$ cat src/rtl/imem_prog_loader.sv
`default_nettype none
// ============================================================================
// Module      : imem_prog_loader
// Description : Fills instruction memory from a framed byte stream
//               (length, N instruction bytes, checksum) and holds the core in
//               reset until a load completes with a good checksum.
// Revision    : 1.0 - initial release
// ============================================================================
module imem_prog_loader #(
    parameter int           ADDR_W   = 5,
    parameter bit           PAD_EN   = 1'b1,
    parameter logic [7:0]   PAD_WORD = 8'h00
) (
    input  logic              clk,
    input  logic              rst,
    input  logic              start,
    input  logic              in_valid,
    input  logic [7:0]        in_data,
    output logic              in_ready,
    output logic              imem_we,
    output logic [ADDR_W-1:0] imem_addr,
    output logic [7:0]        imem_wdata,
    output logic              cpu_rst,
    output logic              busy,
    output logic              done,
    output logic              err
);

    localparam int         c_DEPTH_I = 1 << ADDR_W;
    localparam logic [8:0] c_DEPTH   = 9'(c_DEPTH_I);
    localparam logic [8:0] c_LAST    = 9'(c_DEPTH_I - 1);

    localparam logic [2:0] S_IDLE = 3'd0;
    localparam logic [2:0] S_LEN  = 3'd1;
    localparam logic [2:0] S_DATA = 3'd2;
    localparam logic [2:0] S_CSUM = 3'd3;
    localparam logic [2:0] S_PAD  = 3'd4;
    localparam logic [2:0] S_DONE = 3'd5;
    localparam logic [2:0] S_ERR  = 3'd6;

    logic [2:0]        r_state;
    logic [2:0]        w_next;
    logic [7:0]        r_len;
    logic [8:0]        r_cnt;
    logic [7:0]        r_sum;
    logic              r_dwe;
    logic [ADDR_W-1:0] r_daddr;
    logic [7:0]        r_ddata;
    logic              w_xfer;
    logic              w_len_bad;

    assign w_xfer    = in_valid & in_ready;
    assign w_len_bad = (in_data == 8'd0) || ({1'b0, in_data} > c_DEPTH);

    always_ff @(posedge clk or posedge rst) begin
        if (rst) begin
            r_state <= S_IDLE;
        end else begin
            r_state <= w_next;
        end
    end

    always_comb begin
        w_next = r_state;
        case (r_state)
            S_IDLE, S_DONE, S_ERR: begin
                if (start) w_next = S_LEN;
            end
            S_LEN: begin
                if (w_xfer) w_next = w_len_bad ? S_ERR : S_DATA;
            end
            S_DATA: begin
                if (w_xfer && ((r_cnt + 9'd1) == {1'b0, r_len})) w_next = S_CSUM;
            end
            S_CSUM: begin
                if (w_xfer) begin
                    if (in_data != r_sum)
                        w_next = S_ERR;
                    else if (PAD_EN && ({1'b0, r_len} < c_DEPTH))
                        w_next = S_PAD;
                    else
                        w_next = S_DONE;
                end
            end
            S_PAD: begin
                if (r_cnt == c_LAST) w_next = S_DONE;
            end
            default: w_next = S_IDLE;
        endcase
    end

    // Data writes are registered one cycle behind the accepted byte; pad
    // writes are driven combinationally from the PAD state below.
    always_ff @(posedge clk or posedge rst) begin
        if (rst) begin
            r_len   <= 8'd0;
            r_cnt   <= 9'd0;
            r_sum   <= 8'd0;
            r_dwe   <= 1'b0;
            r_daddr <= '0;
            r_ddata <= 8'd0;
        end else begin
            r_dwe <= 1'b0;
            case (r_state)
                S_LEN: begin
                    if (w_xfer && !w_len_bad) begin
                        r_len <= in_data;
                        r_cnt <= 9'd0;
                        r_sum <= 8'd0;
                    end
                end
                S_DATA: begin
                    if (w_xfer) begin
                        r_dwe   <= 1'b1;
                        r_daddr <= r_cnt[ADDR_W-1:0];
                        r_ddata <= in_data;
                        r_sum   <= r_sum + in_data;
                        r_cnt   <= r_cnt + 9'd1;
                    end
                end
                S_CSUM: begin
                    if (w_xfer) r_cnt <= {1'b0, r_len};
                end
                S_PAD: begin
                    if (r_cnt != c_LAST) r_cnt <= r_cnt + 9'd1;
                end
                default: ;
            endcase
        end
    end

    always_comb begin
        in_ready   = (r_state == S_LEN) || (r_state == S_DATA) || (r_state == S_CSUM);
        busy       = in_ready || (r_state == S_PAD);
        done       = (r_state == S_DONE);
        err        = (r_state == S_ERR);
        cpu_rst    = (r_state != S_DONE);
        imem_we    = r_dwe;
        imem_addr  = r_daddr;
        imem_wdata = r_ddata;
        if (r_state == S_PAD) begin
            imem_we    = 1'b1;
            imem_addr  = r_cnt[ADDR_W-1:0];
            imem_wdata = PAD_WORD;
        end
    end

endmodule
`default_nettype wire
$ cat config.mk
export PLATFORM = asap7
export DESIGN_NAME = imem_prog_loader
export DESIGN_NICKNAME = d
export VERILOG_FILES = /design/src/rtl/imem_prog_loader.sv
export SDC_FILE = /design/constraint.sdc
export NUM_CORES = 1
export LEC_CHECK = 0
export ABC_CLOCK_PERIOD_IN_PS = 330
export BUFFER_PORTS_ARGS = -buffer_cell BUFx4_ASAP7_75t_R
export CAP_MARGIN = 0
export CELL_PAD_IN_SITES_DETAIL_PLACEMENT = 0
export CELL_PAD_IN_SITES_GLOBAL_PLACEMENT = 1
export CORE_MARGIN = 0.75
export CORE_UTILIZATION = 48
export CORNER = BC
export DETAILED_ROUTE_END_ITERATION = 8
export PLACE_DENSITY_LB_ADDON = 0.12
export SKIP_CTS_REPAIR_TIMING = 1
export SLEW_MARGIN = 20
export SYNTH_ARGS = -nofsm -noshare
export SYNTH_HDL_FRONTEND = slang
export SYNTH_SLANG_ARGS = --single-unit
$ cat constraint.sdc
# times in ps, capacitances in fF
create_clock -name clk -period 330 [get_ports clk]
set_clock_uncertainty 5 [all_clocks]
set_input_delay 0 -clock clk [delete_from_list [all_inputs] [get_ports clk]]
set_output_delay 0 -clock clk [all_outputs]
set_load 3 [all_outputs]
==> results.cfg, run 1 <==
[outcome]
status = finished clean

[logic_synthesis]
syn-cell-area_um2 = 44.2
yosysSeqAreaShare_pct = 36.0
ys_top_cells_by_count = DFFASRHQNx1 (42), INVx1 (39), NAND2x1 (28)
synth.most_common_cell = DFFASRHQNx1
synth_ff_type = DFFASRHQNx1
ys_seq_elements = 42
synth_cell_types = 37
syn_avg_cell_area_um2 = 0.134
yosysWarnings = 1
synth_top_area_share_pct = 36.0
synth.area.top_cells = DFFASRHQNx1 (36%), XNOR2x2 (8.0%), OA21x2 (6.0%), NAND2x1 (5.5%), AO21x1 (4.4%)
synth_cells = 330
synth_area_leader_cell = DFFASRHQNx1
synthArstFlopShare_pct = 100

[place]
gp_congestion = 0.570
io_buffers = 30
hpwl_um = 632

[drt]
wl_per_cell_um = 1.81
wl_um = 882
drc = 0
ant_nets = 0
drtPass1Iterations = 2
drt_iter0_drc = 78
via_per_inst = 6.68
num_vias = 3252

[sta]
maxSlewHeadroom_pct = 67.3
worstMarginPinSlew_ps = 105
whs_ps = 0.586
fin_tns_setup_ps = 0
fin_crit_ps = 264
final-setup-viol-count = 0
rsz0062_at_grt = false
final_hold_viol_count = 0
max_freq_mhz = 3780
slew_violations = 0
period_share_pct = 80.1

[setup_path]
cp-start-kind = register
reg2reg_setup_slack_ps = 66
r2r-end = r_cnt[8]$_DFFE_PP0P_
cp.arrival_ps = 286
reg2reg_from = r_state[0]$_DFFE_PP0P_
slowest_stage = DFFASRHQNx1
worstPathRequired_ps = 351
cp_top_family = simple AND/OR/NAND/NOR gates
rr_worst_depth = 7
path_cells = INVx1, AND2x2, AND3x1, AND2x4, NOR3x1, OR5x1, OAI21x1
crit_buf_inv = 1
cp_num_cells = 7
cp_max_fo = 12
endpoint = r_cnt[8]$_DFFE_PP0P_
endpoint_kind = register
crit_start = r_state[0]$_DFFE_PP0P_
worstSetupPathType = reg2reg
crit_path_max_incr_delay_ps = 75

[pwr]
p_sw_uw = 553
clockPowerShare_pct = 8.9
p_seq_share_pct = 30.8
p_leak_nw = 28.8
cellInternalPower_uw = 812
switching_share_pct = 40.5
p_comb_share_pct = 60.3
power-per-cell-area_nw_per_um2 = 25900
ir_drop_uv = 7740

[die]
core_um2 = 90.3
dieArea_um2 = 123
rows = 35
io_pins = 31
die_h_um = 11.1
initial_core_util_pct = 48.9
die_w_um = 11.1

[layout]
nFillCells = 559
seq_area_um2 = 15.9
multiInputGateArea_um2 = 25.1
nNetsFinal = 430
syn2layout_area_growth_pct = 18.9
diodes = 0
drive_gt1_share_pct = 36.9

[global_route]
globalRoute.totalOverflow = 0
grt_usage_pct = 8.78
grt_max_degree = 43
grt_pass1_vias = 2868
grt_pass1_wl_um = 1380

[min_path]
hold_class = in2reg
whs_path_depth = 4

[clock_tree]
clk_latency_ps = 40
cts_root_buffer = BUFx2
htreeDepth = 2
clock-sinks = 42
clk_pin_slew_ps = 30
cts_inserted_buffers = 5
clk_path_buf_depth = 2
tritoncts = done

[flow_run]
cap_violations = 0
==> cell families after synthesis <==
logic type | count (synthesis) | synth area share, %
DFF | 42 | 36.0
AOI/OAI and AO/OA | 92 | 23.7
buffers and inverters | 58 | 7.06
and+or+nand+nor | 107 | 22.2
xor gates and xnor gates | 25 | 9.10
other | 1 | 0.0989
adders and majority gates | 5 | 1.81
==> worst reg2reg max path, stage by stage (launching register included) <==
cell         delay [ps]
DFFASRHQNx1          75
INVx1                28
AND2x2               23
AND3x1               28
AND2x4               19
NOR3x1               26
OR5x1                41
OAI21x1               7
==> cells in the final DEF, fill, tap and decap left out, drive strengths merged, types with 3 or more instances in the layout <==
cell type	n
AND2	13
AND3	18
AND4	4
AO21	22
AO22	6
AO32	6
AOI21	13
BUF	65
DFFASRHQN	42
INV	39
MAJ	3
NAND2	28
NOR2	14
OA21	26
OA211	5
OAI21	4
OR2	11
OR3	9
OR4	3
OR5	4
TIEHI	42
XNOR2	23
==> power by group through the flow <==
stage	combinational (mW)	sequential (mW)	clock, mW
floorplan	0.712	0.376	0
global placement	0.809	0.426	0
detailed placement	0.811	0.426	0
CTS	0.813	0.421	0.124
global route	0.858	0.430	0.129
finish	0.822	0.420	0.121
==> through the flow <==
step	cell area, µm²	total power [mW]	utilization [%]	std cells	worst slack (ps)
after floorplan	46.0	1.09	-	371	90.3
after global placement	50.1	1.24	55.5	457	75.7
after detailed placement	50.1	1.24	55.5	457	72.6
after CTS	51.0	1.36	56.4	465	68.1
after global routing	52.6	1.42	58.2	487	56.4
final	52.6	1.36	58.2	487	65.8
==> metal layers <==
metal / routed length, µm / vias to the layer above / global-route usage, %
M6: 0 / 0 / 0
M4: 75 / 22 / 1.91
M7: 0 / - / 0
M2: 363 / 1831 / 22.1
M3: 430 / 155 / 17.3
M1: - / 1244 / -
M5: 12 / 0 / 1.44
==> worst min-delay path by stage <==
stage | start | end | slack [ps]
detailed placement | in_data[7] | r_ddata[7]$_DFFE_PP0P_ | 20
finish | in_valid | r_daddr[4]$_DFFE_PP0P_ | 0.6
CTS | in_data[7] | r_ddata[7]$_DFFE_PP0P_ | -26
floorplan | in_data[4] | r_ddata[4]$_DFFE_PP0P_ | -0.1
global route | in_valid | r_daddr[4]$_DFFE_PP0P_ | -0.08
global placement | in_data[7] | r_ddata[7]$_DFFE_PP0P_ | 20
==> state kept, by name (all words and copies together) (netlist names) <==
| name | count |
|---|---|
| r_ddata | 8 |
| r_len | 8 |
| r_state | 3 |
| r_cnt | 9 |
| r_sum | 8 |
| r_dwe | 1 |
| r_daddr | 5 |
==> cell type report <==
type / count / share of cell area [%]
Multi-Input combinational cell: 229 / 47.8
Tap cell: 70 / 3.88
Sequential cell: 42 / 30.3
Timing Repair Buffer: 57 / 9.71
Tie cell: 42 / 3.49
Clock buffer: 8 / 1.61
Inverter: 39 / 3.24
Power figures use the tool's default switching activity.
==> run 2: changes to the inputs <==
--- a/config.mk
+++ b/config.mk
@@ -5,13 +5,13 @@
 export SDC_FILE = /design/constraint.sdc
 export NUM_CORES = 1
 export LEC_CHECK = 0
-export ABC_CLOCK_PERIOD_IN_PS = 330
+export ABC_CLOCK_PERIOD_IN_PS = 240
 export BUFFER_PORTS_ARGS = -buffer_cell BUFx4_ASAP7_75t_R
 export CAP_MARGIN = 0
 export CELL_PAD_IN_SITES_DETAIL_PLACEMENT = 0
 export CELL_PAD_IN_SITES_GLOBAL_PLACEMENT = 1
 export CORE_MARGIN = 0.75
-export CORE_UTILIZATION = 48
+export CORE_UTILIZATION = 44
 export CORNER = BC
 export DETAILED_ROUTE_END_ITERATION = 8
 export PLACE_DENSITY_LB_ADDON = 0.12
==> constraint.sdc (replaced) <==
# times in ps, capacitances in fF
create_clock -name clk -period 240 [get_ports clk]
set_clock_uncertainty 5 [all_clocks]
set_input_delay 0 -clock clk [delete_from_list [all_inputs] [get_ports clk]]
set_output_delay 0 -clock clk [all_outputs]
set_load 3 [all_outputs]
==> results.cfg, run 2 (same netlist as run 1, synthesis figures left out) <==
[sta]
final_hold_viol_count = 0
setup_ws_ps = 5.22
whs_ps = 2.02
slew_violations = 0
worstMarginPinSlew_ps = 102
max_freq_mhz = 4260
period_share_pct = 97.8
maxSlewHeadroom_pct = 68.0
rsz0062_at_grt = true
final-setup-viol-count = 0
fin_crit_ps = 235
fin_tns_setup_ps = 0

[pwr]
p_leak_nw = 30.6
ir_drop_uv = 10800
power_mw = 1.93
power-per-cell-area_nw_per_um2 = 35400

[drt]
num_vias = 3375
wl_m2_um = 393
wl_m3_um = 450
top_layer_used = M5
ant_nets = 0
wl_um = 929
wl_per_cell_um = 1.81
drt_iter0_drc = 83
wl_m4_um = 71
drc = 0
drtPass1Iterations = 4
via_per_inst = 6.59

[setup_path]
path_cells = OR4x1, XNOR2x2, XNOR2x2, AND5x1, AND5x1, AO21x1, AND3x1
cp.arrival_ps = 259
cp-start-kind = register
slowest_stage = DFFASRHQNx1
crit_buf_inv = 0
reg2reg_setup_slack_ps = 5
endpoint_kind = register
worstPathRequired_ps = 264
cp_top_family = simple AND/OR/NAND/NOR gates
worstSetupPathType = reg2reg
crit_path_max_incr_delay_ps = 51
cp_max_fo = 3

[place]
post-place-ws_ps = 8.78
hpwl_um = 669
io_buffers = 30
dp_cells = 477
gp_congestion = 0.577

[global_route]
globalRoute.totalOverflow = 0
grt_max_degree = 43
grt_usage_pct = 8.40
grt_pass1_wl_um = 1460
grt_pass1_vias = 2974

[layout]
nNetsFinal = 453
final_cells = 512
drive_gt1_share_pct = 41.1
final_cell_mix = DFFASRHQNx1 (42), TIEHIx1 (42), INVx1 (37), BUFx2 (31), BUFx4 (30)
top_register = r_cnt
diodes = 0
largest_reg_flops = 9
syn2layout_area_growth_pct = 23.2

[die]
die_w_um = 11.5
core_um2 = 97.1
die_h_um = 11.5
io_pins = 31
initial_core_util_pct = 45.5
dieArea_um2 = 133
rows = 36

[flow_run]
cap_violations = 0

[clock_tree]
htreeDepth = 2
clock-sinks = 42
clk_path_buf_depth = 2
cts_root_buffer = BUFx2
clk_pin_slew_ps = 34
tritoncts = done
clk_latency_ps = 42
cts_inserted_buffers = 5

[min_path]
hold_class = in2reg

[outcome]
status = finished clean
## run 2: changes by cell type in the layout (fill, tap and decap cells not counted), sizes merged
cell and delta:
BUF +20, INV +3
## run 2: worst paths after layout
kind,from,to,cells past startpoint
min,in_data[3],r_ddata[3]$_DFFE_PP0P_,4
min reg2reg,r_daddr[1]$_DFFE_PP0P_,r_daddr[1]$_DFFE_PP0P_,1
min in group asynchronous,rst,r_ddata[0]$_DFFE_PP0P_,5
max in group asynchronous,rst,r_cnt[6]$_DFFE_PP0P_,5
max,r_cnt[3]$_DFFE_PP0P_,r_state[0]$_DFFE_PP0P_,7
max reg2reg,r_cnt[3]$_DFFE_PP0P_,r_state[0]$_DFFE_PP0P_,7
## run 2: cell type report
| cell class | count | area, µm² |
|---|---|---|
| Clock inverter | 3 | 0.248 |
| Multi-Input combinational cell | 229 | 25.2 |
| Sequential cell | 42 | 15.9 |
| Fill cell | 558 | 42.6 |
| Timing Repair Buffer | 80 | 7.12 |
| Tie cell | 42 | 1.84 |
| Tap cell | 72 | 2.10 |
| Inverter | 39 | 1.74 |
| Clock buffer | 5 | 0.365 |
## run 2: worst reg2reg max path, stage by stage (launching register included)
cell and delay, ps:
DFFASRHQNx1 51, OR4x1 30, XNOR2x2 23, XNOR2x2 21, AND5x1 29, AND5x1 30
AO21x1 15, AND3x1 18
## run 2: report_power, final
group / total, mW / internal, mW / switching [mW]
clock network: 0.138 / 0.0369 / 0.101
registers: 0.510 / 0.405 / 0.105
logic: 1.28 / 0.695 / 0.586
total: 1.93 / 1.14 / 0.792
## run 2: per-stage QoR
step / util, % / cell area [µm²]
after floorplan: - / 46.0
after global placement: 53.4 / 51.8
after detailed placement: 53.4 / 51.8
after CTS: 54.0 / 52.4
after global routing: 56.1 / 54.5
final: 56.1 / 54.5
## run 2: metal layers
metal,GRT usage [%],up-vias
M1,-,1291
M2,20.9,1911
M3,16.4,154
M4,1.97,19
M5,1.64,0
M6,0,0
M7,0,-
==> run 3: changes to the inputs <==
--- a/config.mk
+++ b/config.mk
@@ -11,8 +11,9 @@
 export CELL_PAD_IN_SITES_DETAIL_PLACEMENT = 0
 export CELL_PAD_IN_SITES_GLOBAL_PLACEMENT = 1
 export CORE_MARGIN = 0.75
-export CORE_UTILIZATION = 44
+export CORE_UTILIZATION = 45
 export CORNER = BC
+export CTS_BUF_LIST = BUFx2_ASAP7_75t_R
 export DETAILED_ROUTE_END_ITERATION = 8
 export PLACE_DENSITY_LB_ADDON = 0.12
 export SKIP_CTS_REPAIR_TIMING = 1
==> results.cfg, run 3 (same netlist as run 1, synthesis figures left out) <==
[outcome]
status = finished clean

[min_path]
hp-start = in_data[5]
hold_path_end = r_ddata[5]$_DFFE_PP0P_
whs_path_depth = 4
hold_class = in2reg

[place]
hpwl_um = 664
placed_cell_area_um2 = 51.9
post-place-ws_ps = 9.03
dp_cells = 478
io_buffers = 30
gp_congestion = 0.589

[clock_tree]
htreeDepth = 2
cts_root_buffer = BUFx2
clock-sinks = 42
cts_inserted_buffers = 5
clk_path_buf_depth = 2
clk_pin_slew_ps = 32
clk_latency_ps = 42
tritoncts = done

[global_route]
grt_max_degree = 43
globalRoute.totalOverflow = 0
grt_pass1_wl_um = 1430
grt_pass1_vias = 2881
grt_usage_pct = 8.40

[sta]
slew_violations = 0
final-setup-viol-count = 0
worstMarginPinSlew_ps = 105
final_hold_viol_count = 0
fin_tns_setup_ps = 0
setup_ws_ps = 4.56
fin_crit_ps = 235
maxSlewHeadroom_pct = 67.1
whs_ps = 2.20
max_freq_mhz = 4250
period_share_pct = 98.1

[layout]
design_area_um2 = 54.6
syn2layout_area_growth_pct = 23.5
top_register = r_cnt
drive_gt1_share_pct = 41.6
diodes = 0
final_cell_mix = DFFASRHQNx1 (42), TIEHIx1 (42), INVx1 (37), BUFx2 (30), BUFx4 (30)
seq_area_um2 = 15.9
final_cells = 512
nFillCells = 559
final_util_pct = 56.8
multiInputGateArea_um2 = 25.2
nNetsFinal = 453
largest_reg_flops = 9

[pwr]
ir_drop_uv = 12000
power-per-cell-area_nw_per_um2 = 35400
power_mw = 1.93
p_leak_nw = 30.8

[drt]
drt_iter0_drc = 90
wl_per_cell_um = 1.81
wl_um = 927
drc = 0
num_vias = 3304
ant_nets = 0
via_per_inst = 6.45
drtPass1Iterations = 4

[setup_path]
rr_worst_depth = 7
reg2reg_from = r_cnt[2]$_DFFE_PP0P_
reg2reg_setup_slack_ps = 5
cp_max_fo = 4
cp-start-kind = register
endpoint_kind = register
r2r-end = r_state[0]$_DFFE_PP0P_
cp.arrival_ps = 262
crit_start = r_cnt[2]$_DFFE_PP0P_
worstSetupPathType = reg2reg
worstPathRequired_ps = 267

[die]
die_w_um = 11.4
initial_core_util_pct = 46.0
rows = 36
io_pins = 31
core_um2 = 96.1
die_h_um = 11.4
dieArea_um2 = 130

[flow_run]
cap_violations = 0
run 3: area by class of cell:
class,instances,area share (%)
Clock buffer,5,0.668
Clock inverter,3,0.374
Inverter,39,3.18
Multi-Input combinational cell,229,46.2
Sequential cell,42,29.2
Tap cell,72,3.85
Tie cell,42,3.37
Timing Repair Buffer,80,13.2
run 3: worst max path at each step:
stage | to | slack [ps]
3_5_place_dp | r_state[0]$_DFFE_PP0P_ | 9
3_3_place_gp | r_state[0]$_DFFE_PP0P_ | 11
4_1_cts | r_state[0]$_DFFE_PP0P_ | 5
2_1_floorplan | r_sum[6]$_DFFE_PP0P_ | 0.3
5_1_grt | imem_addr[4] | -0.08
6_report | r_state[0]$_DFFE_PP0P_ | 5
run 3: routing by layer:
metal / global-route usage, % / routed length, µm
M5: 1.43 / 12
M7: 0 / 0
M4: 2.02 / 84
M6: 0 / 0
M3: 16.2 / 440
M2: 21.3 / 389
run 3: power by group:
group / leakage [nW] / switching (mW) / internal, mW
logic: 25.6 / 0.581 / 0.707
clock network: 0.348 / 0.0939 / 0.0342
registers: 4.88 / 0.113 / 0.405
run 3: critical path: stages (launching register included):
cell and delay [ps]:
DFFASRHQNx1 55, OR4x1 30, XNOR2x2 23, XNOR2x2 21, AND5x1 29, AND5x1 30, AO21x1 14, AND3x1 17
